==> src/rtl/submatrix_downsampler_if.sv <==
// submatrix_downsampler_if
//   This interface groups the handshake and bus signals of the submatrix downsampler.
//   Upstream side:
//     loaded            - strobe; submatrixElements is valid in this cycle
//     submatrixElements - 4x4 binary group; bit 15 is the first pixel read
//     readyToBeLoaded   - the downsampler can accept a submatrix
//   Output image RAM side:
//     wrEn              - write strobe, one cycle per submatrix
//     wrAddr            - RAM address
//     wrData            - downsampled pixel
//   Modports:
//     master - the stage that feeds submatrices and observes the RAM port
//     slave  - the downsampler itself
interface submatrix_downsampler_if #(
    parameter int ADDR_WIDTH = 10
);
    logic                  loaded;
    logic [15:0]           submatrixElements;
    logic                  readyToBeLoaded;
    logic                  wrEn;
    logic [ADDR_WIDTH-1:0] wrAddr;
    logic                  wrData;

    modport master (
        output loaded,
        output submatrixElements,
        input  readyToBeLoaded,
        input  wrEn,
        input  wrAddr,
        input  wrData
    );

    modport slave (
        input  loaded,
        input  submatrixElements,
        output readyToBeLoaded,
        output wrEn,
        output wrAddr,
        output wrData
    );
endinterface

==> src/rtl/submatrix_downsampler.sv <==
// submatrix_downsampler
//   This module reduces each 16-bit 4x4 binary submatrix to one output pixel.
//   A pixel is 1 when the popcount of its submatrix is at least THRESHOLD. The popcount is
//   built one nibble per cycle, starting with [15:12]. Each pixel is written to a
//   1-bit-wide output image RAM. One frame is NUM_GROUPS submatrices.
//   Ports:
//     clock   - system clock; all logic runs on the rising edge
//     resetN  - synchronous, active-low reset
//     start   - pulse that begins a new frame; it is honoured only in IDLE or DONE
//     bus     - slave modport of submatrix_downsampler_if (upstream handshake + RAM write port)
//     done    - high while the frame is complete
//     overrun - sticky flag; loaded was seen while the block was not ready
//     onesCount - number of 1 pixels written this frame, saturating
//                 (present only when SUBMATRIX_DOWNSAMPLE_STATS_EN is defined)
//   Build option: define SUBMATRIX_DOWNSAMPLE_STATS_EN to add the onesCount port and its counter.
module submatrix_downsampler #(
    parameter int NUM_GROUPS = 1024,
    parameter int ADDR_WIDTH = 10,
    parameter int THRESHOLD  = 8
) (
    input  logic                  clock,
    input  logic                  resetN,
    input  logic                  start,
    submatrix_downsampler_if.slave bus,
    output logic                  done,
    output logic                  overrun
`ifdef SUBMATRIX_DOWNSAMPLE_STATS_EN
    ,
    output logic [ADDR_WIDTH:0]   onesCount
`endif
);

    typedef enum logic [2:0] {
        IDLE,
        WAIT_LOAD,
        COUNT,
        WRITE,
        DONE
    } state_t;

    localparam logic [ADDR_WIDTH-1:0] LAST_ADDR = ADDR_WIDTH'(NUM_GROUPS - 1);
    localparam logic [5:0]            THRESH    = 6'(THRESHOLD);

    state_t                state;
    logic [15:0]           shifter;
    logic [4:0]            acc;
    logic [1:0]            nibble_idx;
    logic [ADDR_WIDTH-1:0] addr;
    logic                  ready;
    logic                  wr_en;
    logic                  wr_data;
    logic [4:0]            acc_next;
    logic                  pixel_next;
`ifdef SUBMATRIX_DOWNSAMPLE_STATS_EN
    logic [ADDR_WIDTH:0]   ones;
`endif

    function automatic logic [2:0] nibble_ones(input logic [3:0] n);
        return {2'b00, n[3]} + {2'b00, n[2]} + {2'b00, n[1]} + {2'b00, n[0]};
    endfunction

    // The running count with the current top nibble added. The latched submatrix is shifted
    // left each COUNT cycle, so [15:12] is always the next nibble. The compare is one bit
    // wider than the count, which lets THRESHOLD=16 work and makes THRESHOLD=0 always true.
    always_comb begin
        acc_next   = acc + {2'b00, nibble_ones(shifter[15:12])};
        pixel_next = ({1'b0, acc_next} >= THRESH);
    end

    // This block holds the frame FSM and all of the registered outputs.
    // It accepts a submatrix in WAIT_LOAD. It counts for 4 cycles, then spends 1 cycle in
    // WRITE with wrEn high. A loaded strobe in any other state is dropped and raises overrun.
    // In IDLE and DONE, start has priority over loaded.
    always_ff @(posedge clock) begin
        if (!resetN) begin
            state      <= IDLE;
            shifter    <= '0;
            acc        <= '0;
            nibble_idx <= '0;
            addr       <= '0;
            ready      <= 1'b0;
            wr_en      <= 1'b0;
            wr_data    <= 1'b0;
            done       <= 1'b0;
            overrun    <= 1'b0;
`ifdef SUBMATRIX_DOWNSAMPLE_STATS_EN
            ones       <= '0;
`endif
        end else begin
            case (state)
                IDLE, DONE: begin
                    if (start) begin
                        state   <= WAIT_LOAD;
                        ready   <= 1'b1;
                        done    <= 1'b0;
                        addr    <= '0;
                        overrun <= 1'b0;
`ifdef SUBMATRIX_DOWNSAMPLE_STATS_EN
                        ones    <= '0;
`endif
                    end else if (bus.loaded) begin
                        overrun <= 1'b1;
                    end
                end
                WAIT_LOAD: begin
                    if (bus.loaded) begin
                        shifter    <= bus.submatrixElements;
                        acc        <= '0;
                        nibble_idx <= '0;
                        ready      <= 1'b0;
                        state      <= COUNT;
                    end
                end
                COUNT: begin
                    if (bus.loaded) begin
                        overrun <= 1'b1;
                    end
                    acc        <= acc_next;
                    shifter    <= {shifter[11:0], 4'b0000};
                    nibble_idx <= nibble_idx + 2'd1;
                    if (nibble_idx == 2'd3) begin
                        wr_data <= pixel_next;
                        wr_en   <= 1'b1;
                        state   <= WRITE;
                    end
                end
                WRITE: begin
                    if (bus.loaded) begin
                        overrun <= 1'b1;
                    end
                    wr_en <= 1'b0;
`ifdef SUBMATRIX_DOWNSAMPLE_STATS_EN
                    if (wr_data && (ones != '1)) begin
                        ones <= ones + 1'b1;
                    end
`endif
                    if (addr < LAST_ADDR) begin
                        addr  <= addr + 1'b1;
                        ready <= 1'b1;
                        state <= WAIT_LOAD;
                    end else begin
                        done  <= 1'b1;
                        state <= DONE;
                    end
                end
                default: begin
                    state <= IDLE;
                end
            endcase
        end
    end

    assign bus.readyToBeLoaded = ready;
    assign bus.wrEn            = wr_en;
    assign bus.wrAddr          = addr;
    assign bus.wrData          = wr_data;
`ifdef SUBMATRIX_DOWNSAMPLE_STATS_EN
    assign onesCount           = ones;
`endif

endmodule

==> src/flat_wrapper.sv <==
// flat-port wrapper written by rule: the top's interface ports become plain ports
module submatrix_downsampler_flat 
#(
    parameter int NUM_GROUPS = 1024,
    parameter int ADDR_WIDTH = 10,
    parameter int THRESHOLD  = 8
)
  (clock, resetN, start, done, overrun, bus_loaded, bus_submatrixElements, bus_readyToBeLoaded, bus_wrEn, bus_wrAddr, bus_wrData);
  submatrix_downsampler_if #(.ADDR_WIDTH(ADDR_WIDTH)) bus_i ();
  input  logic clock;
  input  logic resetN;
  input  logic start;
  output logic done;
  output logic overrun;
  input wire logic [$bits(bus_i.loaded)-1:0] bus_loaded;
  input wire logic [$bits(bus_i.submatrixElements)-1:0] bus_submatrixElements;
  output wire logic [$bits(bus_i.readyToBeLoaded)-1:0] bus_readyToBeLoaded;
  output wire logic [$bits(bus_i.wrEn)-1:0] bus_wrEn;
  output wire logic [$bits(bus_i.wrAddr)-1:0] bus_wrAddr;
  output wire logic [$bits(bus_i.wrData)-1:0] bus_wrData;
  assign bus_i.loaded = bus_loaded;
  assign bus_i.submatrixElements = bus_submatrixElements;
  assign bus_readyToBeLoaded = bus_i.readyToBeLoaded;
  assign bus_wrEn = bus_i.wrEn;
  assign bus_wrAddr = bus_i.wrAddr;
  assign bus_wrData = bus_i.wrData;
  submatrix_downsampler #(.NUM_GROUPS(NUM_GROUPS), .ADDR_WIDTH(ADDR_WIDTH), .THRESHOLD(THRESHOLD)) u_core (.clock(clock), .resetN(resetN), .start(start), .bus(bus_i), .done(done), .overrun(overrun));
endmodule
==> config.mk <==
export PLATFORM = ihp-sg13g2
export DESIGN_NAME = submatrix_downsampler_flat
export DESIGN_NICKNAME = d
export VERILOG_FILES = /design/src/rtl/submatrix_downsampler_if.sv /design/src/rtl/submatrix_downsampler.sv /design/src/flat_wrapper.sv
export SDC_FILE = /design/constraint.sdc
export NUM_CORES = 1
export LEC_CHECK = 0
export BUFFER_PORTS_ARGS = -buffer_cell sg13g2_buf_4
export CAP_MARGIN = 20
export CORE_MARGIN = 24
export CORE_UTILIZATION = 45
export DETAILED_ROUTE_END_ITERATION = 7
export PLACE_DENSITY = 0.66
export SLEW_MARGIN = 20
export SYNTH_ARGS = -nofsm -noshare
export SYNTH_HDL_FRONTEND = slang
export SYNTH_SLANG_ARGS = --single-unit
==> constraint.sdc <==
create_clock -name clock -period 2.85 [get_ports clock]
set_clock_uncertainty 0.05 [all_clocks]
set_input_delay 0 -clock clock [delete_from_list [all_inputs] [get_ports clock]]
set_output_delay 0 -clock clock [all_outputs]
set_load 0.02 [all_outputs]
==> reports/qor.txt, run 1 <==
======================================================================================
Outcome                                                                   finished clean
Post-synthesis share of cell area spent on xor and xnor gates                  0.00984
Number of cells after detailed placement                                           369
Final sum of negative setup slack                                                 0 ps
Number of pins with negative max-slew slack in the final report                      0
Static leakage                                                                0.261 uW
Core ar.                                                                      9340 um2
Synthesized area per cell                                                     15.1 um2
Capturing element type of the critical path                                  flip-flop
Total routing usage reported by global routing                                  0.0562
Width of the die                                                                147 um
Unrepaired setup endpoints after global routing                                     no
Crit Reg-Reg Startpoint                                                   u_core.acc[1]
Final critical delay including setup and external delays                       1380 ps
Buf/Inv on CP                                                                        1
Final setup vio count                                                                0
Die ar.                                                                      21700 um2
Storage element area                                                          2010 um2
Top cell family by delay on the critical path                             compound AO/OA/AOI/OAI gates
Detailed-route via count                                                          2229
Slowest cell on crit path                                                 sg13g2_a221oi_1
Top library cells by usage in the layout, fill and taps aside             55 x sg13g2_nor2_1, 43 x sg13g2_buf_4, 41 x sg13g2_dfrbpq_1, 41 x sg13g2_tiehi, 25 x sg13g2_a21oi_1
Detailed-route wire length                                                     8380 um
Critical path fanouts, max                                                           8
Number of clock sinks                                                               41
Register area share after synthesis                                              0.454
Number of distinct standard cells referenced by the synthesized netlist             33
Setup crit end                                                            u_core.acc[4]
Routed wire per std cell                                                       20.9 um
Max-fanout violation count                                                           0
Buffers inserted during post-CTS setup optimization                                  0
Final #Nets                                                                        416
Worst rel slew slack                                                             0.846
Cell row count                                                                      25
Max Freq                                                                     0.725 GHz
Total I/O pin count                                                                 35
Final-report hold violation count                                                    0
Total number of H-tree levels                                                        3
Instance count on the critical path                                                  6
Maximum clock insertion buffer count                                                 2
Number of standard cells in the layout, taps in and fillers out                    401
Synthesis-to-finish area growth                                                  26.5%
Category of the worst setup path launch point                                flip-flop
Via-to-Cell Ratio                                                                 5.56
Number of DRC markers after the initial detailed-route iteration                   189
Main combinational cell family by area after synthesis                    simple AND/OR/NAND/NOR gates
Pwr Density                                                                 229 nW/um2
TritonCTS clock tree                                                              done
Max Cap Viol                                                                         0
Half-perimeter wire length of the detailed placement result                    6260 um
TritonCTS Buffers                                                                    9
Maximum number of pins on one net before global-route repair                         9
Clock latency reported for the late side of the worst-skew pair                 230 ps
Global-route wire length before repair                                        14000 um
Initial Util                                                                     0.474
Number of instances in the synthesized netlist                                     293
Sum of overflow across all layers after global routing                               0
Die Ht                                                                          147 um
Total iterations of the first detailed-routing run                                   4
Share of the synthesized area in compound gates (AO/OA/AOI/OAI)                  0.145
Maximum cell stage delay along the critical path                                360 ps
Post-route cell area                                                          5600 um2
IO Port Bufs                                                                        34
Number of diodes added for antenna fixing                                            0
Initial antenna violation count                                                      0
Share of the clock period used by the worst path after layout                    0.484
Mapped cell area                                                              4430 um2
CTS clock-pin slew for the worst setup and hold paths                            40 ps
Simple logic cell fraction of the synthesized area                               0.281
Routability congestion estimate from global placement                            0.475
Worst reg2reg endpoint                                                    u_core.acc[4]
Well tap count                                                                       0
CTS-repair resized insts                                                             0
Cell depth of the worst flop-to-flop path                                            6
Register bit total from synthesis                                                   41
Required time worst endpoint                                                   2890 ps
Clock Tree Root                                                           sg13g2_buf_4
Most frequent standard cell in the layout excluding fill and tap cells    sg13g2_nor2_1
Maximum vdd ir drop                                                          0.00207 V
Transition time at the pin with the least slew margin                           386 ps
Post-route antenna net violation count                                               0
Worst Path Arrival                                                             1420 ps
Worst Setup SP                                                            u_core.acc[1]
Placed Area                                                                   5170 um2
Area of combinational cells with multiple inputs                              2150 um2
Final core occ                                                                   0.599
Vias in the first global route                                                    2353
Slack of the worst reg-to-reg path                                             1470 ps
Residual DRC count                                                                   0
Ordered list of cells on the worst path                                   buf_1, a21oi_1, o21ai_1, a221oi_1, or2_1, nand4_1
Fill count                                                                         525
Yosys warns                                                                          1
Mux share of post-synthesis cell area                                           0.0492
Fraction of layout cells with a size suffix above 1                              0.117
Total Power                                                                    1280 uW
Kind of critical path                                                     flip-flop to flip-flop
Worst min path class                                                      primary input to flip-flop
======================================================================================
[worst min-delay path, cell delays in order]
cell           delay (ps)
sg13g2_buf_4           60
sg13g2_mux2_1         110
sg13g2_nor2_1          60
sg13g2_nor3_1          40
[cell families (layout without fill, tap and decap cells)]
| kind of cell | Yosys count | in the layout |
|---|---|---|
| buffers and inverters | 31 | 99 |
| AOI/OAI and AO/OA | 65 | 65 |
| other | 1 | 41 |
| muxes | 12 | 12 |
| DFF | 41 | 41 |
| xor gates and xnor gates | 3 | 3 |
| and+or+nand+nor | 140 | 140 |
[metrics by stage]
stage                     hold slack (ps)  setup WS, ps
after floorplan                      64.3          1710
after global placement                129          1510
after detailed placement              130          1480
after CTS                           0.794          1460
after global routing                 5.10          1250
final                                12.9          1470
[Yosys cell counts, drive strengths merged]
| master | n | area share |
|---|---|---|
| nor2 | 55 | 0.090 |
| dfrbpq | 41 | 0.45 |
| a21oi | 27 | 0.058 |
| o21ai | 24 | 0.049 |
| buf | 20 | 0.046 |
| nor3 | 19 | 0.039 |
| mux2 | 12 | 0.049 |
| nand3 | 12 | 0.025 |
| inv | 11 | 0.014 |
| nand4 | 10 | 0.025 |
| and2 | 9 | 0.019 |
| a22oi | 7 | 0.017 |
| nand2 | 7 | 0.011 |
| a21o | 5 | 0.014 |
| nand2b | 5 | 0.010 |
| nand3b | 5 | 0.014 |
| or4 | 4 | 0.014 |
| nor2b | 3 | 0.0062 |
| nor4 | 3 | 0.0074 |
| or2 | 3 | 0.0062 |
| a221oi | 2 | 0.0066 |
| and3 | 2 | 0.0057 |
| or3 | 2 | 0.0057 |
| xnor2 | 2 | 0.0066 |
| and4 | 1 | 0.0033 |
| tiehi | 1 | 0.0016 |
| xor2 | 1 | 0.0033 |
[how the worst min path moves through the flow]
stage,from,endpoint,slack [ps],depth (start not counted)
after CTS,bus_submatrixElements[7],u_core.shifter[7],0.8,4
after floorplan,bus_submatrixElements[0],u_core.shifter[0],60,2
after global routing,bus_submatrixElements[6],u_core.shifter[6],5,4
after global placement,resetN,u_core.bus.wrData,130,3
after detailed placement,resetN,u_core.bus.wrData,130,3
final,bus_submatrixElements[6],u_core.shifter[6],10,4
[registers in the layout, indices dropped and copies added, names as in the netlist]
name and flops:
u_core.shifter 16, u_core.bus.wrAddr 10, u_core.acc 5, u_core.state 3
u_core.nibble_idx 2, u_core.bus.readyToBeLoaded 1, u_core.bus.wrData 1, u_core.bus.wrEn 1
u_core.done 1, u_core.overrun 1
[timing repair]
item,in CTS,in global routing
setup endpoints to repair,0,0
endpoints found under the hold margin,16,0
hold buffers,16,0
[metal layers]
| layer | GRT usage | vias to the layer above | routed length, um |
|---|---|---|---|
| Metal5 | 0 | - | 0 |
| Metal4 | 0 | 0 | 166 |
| Metal3 | 0.0890 | 30 | 3710 |
| Metal2 | 0.142 | 973 | 4500 |
| Metal1 | - | 1226 | - |
[report_power, final]
group	internal, uW	switching, uW
logic	84.7	93.8
registers	820	16.4
clock network	124	144
[layout make-up]
class                      count  share of cell area
clock buffer                   9              0.0233
clock inverter                 7             0.00681
inverter                      11              0.0107
multi-input combinational    220               0.384
sequential                    41               0.359
tie                           41              0.0532
timing repair buffer          72               0.163
Note: power is estimated with default switching activity, not from simulation.
==> run 2, diff against run 1 <==
==> constraint.sdc (replaced) <==
create_clock -name clock -period 1.4 [get_ports clock]
set_clock_uncertainty 0.05 [all_clocks]
set_input_delay 0 -clock clock [delete_from_list [all_inputs] [get_ports clock]]
set_output_delay 0 -clock clock [all_outputs]
set_load 0.02 [all_outputs]
==> reports/qor.txt, run 2 (synthesized netlist as in run 1, its figures left out) <==
=====================================================================================
Cell depth of the worst flop-to-flop path                                           5
Number of pins with negative max-slew slack in the final report                     0
Final setup vio count                                                               0
Max FFs per register                                                               16
Vias in the first global route                                                   2236
Register with the highest flop count                                     u_core.shifter
CTS-repair resized insts                                                            0
Pwr Density                                                                466 nW/um2
End of the worst hold path                                               u_core.shifter[8]
Number of cells after detailed placement                                          374
Final-report hold violation count                                                   0
Post-route antenna net violation count                                              0
TritonCTS clock tree                                                             done
Residual DRC count                                                                  0
Outcome                                                                  finished clean
Kind of critical path                                                    flip-flop to flip-flop
Share of the clock period used by the worst path after layout                   0.906
Final critical delay including setup and external delays                      1270 ps
Source of the worst hold timing path                                     bus_submatrixElements[8]
Top library cells by usage in the layout, fill and taps aside            55 x sg13g2_nor2_1, 43 x sg13g2_buf_4, 41 x sg13g2_dfrbpq_1, 41 x sg13g2_tiehi
DRT Metal2 WL                                                                 4240 um
Unrepaired setup endpoints after global routing                                    no
Global-route wire length before repair                                       13200 um
Routed wire per std cell                                                      19.8 um
Transition time at the pin with the least slew margin                          334 ps
Maximum vdd ir drop                                                         0.00369 V
Half-perimeter wire length of the detailed placement result                   6070 um
Critical path fanouts, max                                                          6
Required time worst endpoint                                                  1460 ps
Fraction of layout cells with a size suffix above 1                             0.122
Well tap count                                                                      0
Initial Util                                                                    0.474
Category of the worst setup path launch point                               flip-flop
Synthesis-to-finish area growth                                                 25.5%
IO Port Bufs                                                                       34
Hold-fix buffer count after cts                                                    11
Worst rel slew slack                                                            0.867
Cell depth of the worst hold path                                                   4
Metal3 Wirelength                                                             3650 um
Worst Path Arrival                                                            1330 ps
Width of the die                                                               147 um
Total routing usage reported by global routing                                 0.0526
Final sum of negative setup slack                                                0 ps
Worst min path class                                                     primary input to flip-flop
Initial antenna violation count                                                     0
Number of DRC markers after the initial detailed-route iteration                  143
Total number of H-tree levels                                                       3
Core ar.                                                                     9340 um2
CTS clock-pin slew for the worst setup and hold paths                           50 ps
Worst reg2reg endpoint                                                   u_core.bus.wrAddr[4]
Die ar.                                                                     21700 um2
Max-fanout violation count                                                          0
Max Freq                                                                    0.788 GHz
Total I/O pin count                                                                35
Max Cap Viol                                                                        0
Total iterations of the first detailed-routing run                                  4
Number of standard cells in the layout, taps in and fillers out                   401
Static leakage                                                               0.262 uW
Number of clock sinks                                                              41
Clock Tree Root                                                          sg13g2_buf_4
Placed Area                                                                  5210 um2
Capturing element type of the critical path                                 flip-flop
Cell row count                                                                     25
Final core occ                                                                  0.595
Die Ht                                                                         147 um
Number of diodes added for antenna fixing                                           0
Maximum number of pins on one net before global-route repair                        9
Via-to-Cell Ratio                                                                5.42
Slack of the worst reg-to-reg path                                             130 ps
Routability congestion estimate from global placement                           0.485
Post-route cell area                                                         5560 um2
Detailed-route via count                                                         2172
Detailed-route wire length                                                    7930 um
Maximum clock insertion buffer count                                                2
Final #Nets                                                                       416
Most frequent standard cell in the layout excluding fill and tap cells   sg13g2_nor2_1
TritonCTS Buffers                                                                   9
Crit Reg-Reg Startpoint                                                  u_core.bus.wrAddr[4]
Buffers inserted during post-CTS setup optimization                                 0
Clock latency reported for the late side of the worst-skew pair                230 ps
Routed wire length on Metal4                                                    40 um
Sum of overflow across all layers after global routing                              0
=====================================================================================
==> run 2: power breakdown <==
group / switching (uW) / internal, uW
Clock: 282 / 251
Combinational: 182 / 169
Sequential: 36.4 / 1670
Total: 500 / 2090
==> run 2: cell type report <==
type / count / area (um2)
fill: 528 / 3790
multi-input combinational: 220 / 2150
sequential: 41 / 2010
timing repair buffer: 72 / 873
tie: 41 / 298
clock buffer: 9 / 131
inverter: 11 / 59.9
clock inverter: 7 / 38.1
==> run 2: per-layer routing <==
metal,vias up,GRT usage,part of all wire
Metal1,1231,-,-
Metal2,923,0.127,0.53
Metal4,0,0,0.0050
Metal3,18,0.0881,0.46
Metal5,-,0,0
==> run 2: through the flow <==
step                      hold slack (ps)  setup slack, ps  total power (uW)
after floorplan                      64.3              259              1960
after global placement                130              159              2050
after detailed placement              131              176              2060
after CTS                           0.671              152              2610
after global routing                 2.54             24.7              2720
final                                7.70              131              2590
==> run 2: worst max path at each step <==
stage	startpoint	endpoint	slack (ps)	depth (start not counted)
floorplan	u_core.bus.wrAddr[4]	u_core.bus.readyToBeLoaded	260	5
global placement	u_core.bus.wrAddr[4]	u_core.bus.readyToBeLoaded	160	5
detailed placement	u_core.bus.wrAddr[4]	u_core.bus.wrAddr[4]	180	5
CTS	u_core.bus.wrAddr[4]	u_core.bus.wrAddr[4]	150	5
global route	u_core.bus.wrAddr[4]	u_core.bus.wrAddr[4]	20	5
finish	u_core.bus.wrAddr[4]	u_core.bus.wrAddr[4]	130	5
==> run 2: critical path, stage by stage, from the launching register on <==
cell             delay (ps)
sg13g2_dfrbpq_1         240
sg13g2_and4_1           220
sg13g2_nand4_1          280
sg13g2_a21oi_2          200
sg13g2_a21oi_1           70
sg13g2_a21oi_1           80
==> run 3, diff against run 2 <==
--- a/config.mk
+++ b/config.mk
@@ -5,12 +5,13 @@
 export SDC_FILE = /design/constraint.sdc
 export NUM_CORES = 1
 export LEC_CHECK = 0
+export ABC_AREA = 1
 export BUFFER_PORTS_ARGS = -buffer_cell sg13g2_buf_4
 export CAP_MARGIN = 20
 export CORE_MARGIN = 24
 export CORE_UTILIZATION = 45
 export DETAILED_ROUTE_END_ITERATION = 7
-export PLACE_DENSITY = 0.66
+export PLACE_DENSITY = 0.67
 export SLEW_MARGIN = 20
 export SYNTH_ARGS = -nofsm -noshare
 export SYNTH_HDL_FRONTEND = slang
==> reports/qor.txt, run 3 <==
======================================================================================
Outcome                                                                   complete, but fails checks
Violations in the final reports                                           setup timing
IO Port Bufs                                                                        34
Instance count on the critical path                                                 17
Sum of overflow across all layers after global routing                               0
Initial Util                                                                     0.483
Net load switching power                                                        706 uW
Combinational power share                                                        0.219
Detailed-route via count                                                          2263
Total routing usage reported by global routing                                  0.0552
Worst rel slew slack                                                             0.907
Cell with the most instances on the worst path                            sg13g2_buf_1
Maximum cell stage delay along the critical path                                190 ps
Final setup vio count                                                               13
Pwr Density                                                                 526 nW/um2
Cell depth of the worst flop-to-flop path                                           17
Metal3 Wirelength                                                              3340 um
TritonCTS Buffers                                                                    9
Routability congestion estimate from global placement                            0.484
Internal portion of total power                                                2330 uW
Core ar.                                                                      8050 um2
Mapped cell area                                                              3890 um2
Number of distinct standard cells referenced by the synthesized netlist             26
Number of DRC markers after the initial detailed-route iteration                   116
Max Freq                                                                     0.635 GHz
Number of diodes added for antenna fixing                                            0
Kind of critical path                                                     flip-flop to flip-flop
Critical path fanouts, max                                                           2
Width of the die                                                                141 um
Share of the clock period used by the worst path after layout                     1.13
Category of the worst setup path launch point                                flip-flop
Maximum vdd ir drop                                                          0.00464 V
Most frequent standard cell in the layout excluding fill and tap cells    sg13g2_buf_1
Worst min path class                                                      primary input to flip-flop
Max Cap Viol                                                                         0
Synthesis-to-finish area growth                                                  48.4%
Unrepaired setup endpoints after global routing                                    yes
Yosys warns                                                                          1
Routed wire length on Metal4                                                    459 um
Residual DRC count                                                                   0
Final critical delay including setup and external delays                       1580 ps
CTS clock-pin slew for the worst setup and hold paths                            40 ps
Register bit total from synthesis                                                   41
Sequential share of power                                                        0.603
Switching part of the total power                                                0.233
Post-synth top area share                                                        0.517
Most common flop cell mapped by yosys                                     sg13g2_dfrbpq_1
Slack of the worst reg-to-reg path                                             -180 ps
Most frequent cells after synthesis                                       45 x sg13g2_a21oi_1, 41 x sg13g2_dfrbpq_1, 39 x sg13g2_inv_1
Top cell family by delay on the critical path                             buffers and inverters
Die Ht                                                                          141 um
Worst reg2reg endpoint                                                    u_core.bus.wrAddr[3]
Number of pins with negative max-slew slack in the final report                      0
Clock latency reported for the late side of the worst-skew pair                 230 ps
Synth area leaders                                                        sg13g2_dfrbpq_1 52%, sg13g2_a21oi_1 11%, sg13g2_o21ai_1 7.0%, sg13g2_nand2_1 5.8%, sg13g2_inv_1 5.5%
Post-route antenna net violation count                                               0
Worst Path Arrival                                                             1640 ps
Required time worst endpoint                                                   1460 ps
Slack of the critical path                                                     -176 ps
Total number of H-tree levels                                                        3
Cell with the most instances after synthesis                              sg13g2_a21oi_1
Via-to-Cell Ratio                                                                 5.20
TritonCTS clock tree                                                              done
Worst Setup SP                                                            u_core.bus.wrAddr[0]
Area leader, netlist                                                      sg13g2_dfrbpq_1
Transition time at the pin with the least slew margin                           234 ps
Share of total power in the clock network                                        0.178
Global-route wire length before repair                                        12300 um
Final #Nets                                                                        450
Buf/Inv on CP                                                                       13
Capturing element type of the critical path                                  flip-flop
Routed wire per std cell                                                       18.7 um
Static leakage                                                                0.187 uW
Half-perimeter wire length of the detailed placement result                    5370 um
Total I/O pin count                                                                 35
Ordered list of cells on the worst path                                   nand2_2, inv_2, nand2_2, buf_1, buf_1, buf_1, buf_1, buf_1, buf_1, buf_1, buf_1, buf_1, buf_1, buf_1, buf_1, or3_1, a21oi_2
Register area share after synthesis                                              0.517
Total iterations of the first detailed-routing run                                   4
Register with the highest flop count                                      u_core.shifter
Crit Reg-Reg Startpoint                                                   u_core.bus.wrAddr[0]
Setup crit end                                                            u_core.bus.wrAddr[3]
Fraction of layout cells with a size suffix above 1                              0.209
Maximum number of pins on one net before global-route repair                         9
Clock Tree Root                                                           sg13g2_buf_4
Dpl ws                                                                        -54.7 ps
Top library cells by usage in the layout, fill and taps aside             69 x sg13g2_buf_1, 43 x sg13g2_buf_4, 41 x sg13g2_inv_1, 41 x sg13g2_tiehi
Vias in the first global route                                                    2102
Max FFs per register                                                                16
Worst-case hold slack                                                          18.1 ps
Number of clock sinks                                                               41
Number of instances in the synthesized netlist                                     264
Final-report hold violation count                                                    0
DRT Metal2 WL                                                                  4330 um
Well tap count                                                                       0
Cell row count                                                                      23
Initial antenna violation count                                                      0
Slowest cell on crit path                                                 sg13g2_dfrbpq_2
Synthesized area per cell                                                     14.7 um2
Die ar.                                                                      19900 um2
Max-fanout violation count                                                           0
Detailed-route wire length                                                     8130 um
Maximum clock insertion buffer count                                                 2
Final sum of negative setup slack                                             -1190 ps
======================================================================================
==> run 3: worst min path at each step <==
stage / from / end / slack, ps / cells after the start
after global routing: bus_submatrixElements[5] / u_core.shifter[5] / 5 / 5
after global placement: start / u_core.overrun / 130 / 2
final: bus_submatrixElements[5] / u_core.shifter[5] / 20 / 5
after CTS: bus_submatrixElements[5] / u_core.shifter[5] / 0.4 / 5
after floorplan: start / u_core.overrun / 40 / 1
after detailed placement: start / u_core.overrun / 120 / 2
==> run 3: cell type report <==
cell class                 instances  area, um2
tie                               41        298
fill                             350       2290
timing repair buffer             125       1380
multi-input combinational        171       1670
clock inverter                     7       38.1
inverter                          41        240
sequential                        41       2020
clock buffer                       9        131
==> run 3: logic make-up (layout without fill, tap and decap cells) <==
family | Yosys count | after routing | share of synthesized area
compound gates | 86 | 86 | 0.215
xor+xnor | 2 | 2 | 0.00747
buf+inv | 51 | 182 | 0.0780
flops | 41 | 41 | 0.517
other cells | 1 | 41 | 0.00187
simple gates | 83 | 83 | 0.181
==> run 3: worst register-to-register path, delay by kind of cell (launching register included) <==
kind	cells	stage delay [ps]
buffers and inverters	13	860
AND/OR/NAND/NOR	3	290
flip-flops	1	190
AO/OA/AOI/OAI	1	70
==> run 3: layer usage <==
metal,global-route usage,up-vias,part of all wire
Metal5,0,-,0
Metal4,0,0,0.056
Metal3,0.0895,75,0.41
Metal2,0.137,981,0.53
Metal1,-,1207,-
==> run 3: through the flow <==
stage	cells	instance area, um2	util	total power [uW]
global route	435	5770	0.716	3170
CTS	419	5490	0.681	2960
detailed placement	359	4830	0.600	2360
floorplan	304	4180	-	2180
global placement	359	4830	0.600	2360
finish	435	5770	0.716	3030
==> run 3: what timing repair did <==
| action | CTS | global route |
|---|---|---|
| pin swaps | 7 | 23 |
| hold endpoints to repair | 17 | 0 |
| hold buffers | 17 | 0 |
| setup endpoints to repair | 10 | 20 |
| gates cloned | 0 | 0 |
| setup buffers | 27 | 21 |
| gates resized for setup | 3 | 33 |
==> run 3: power groups by stage <==
stage                     clock [uW]  sequential (uW)  combinational [uW]
after floorplan                    0             1840                 338
after global placement             0             1840                 515
after detailed placement           0             1840                 518
after CTS                        551             1820                 582
after global routing             594             1840                 735
final                            539             1830                 664
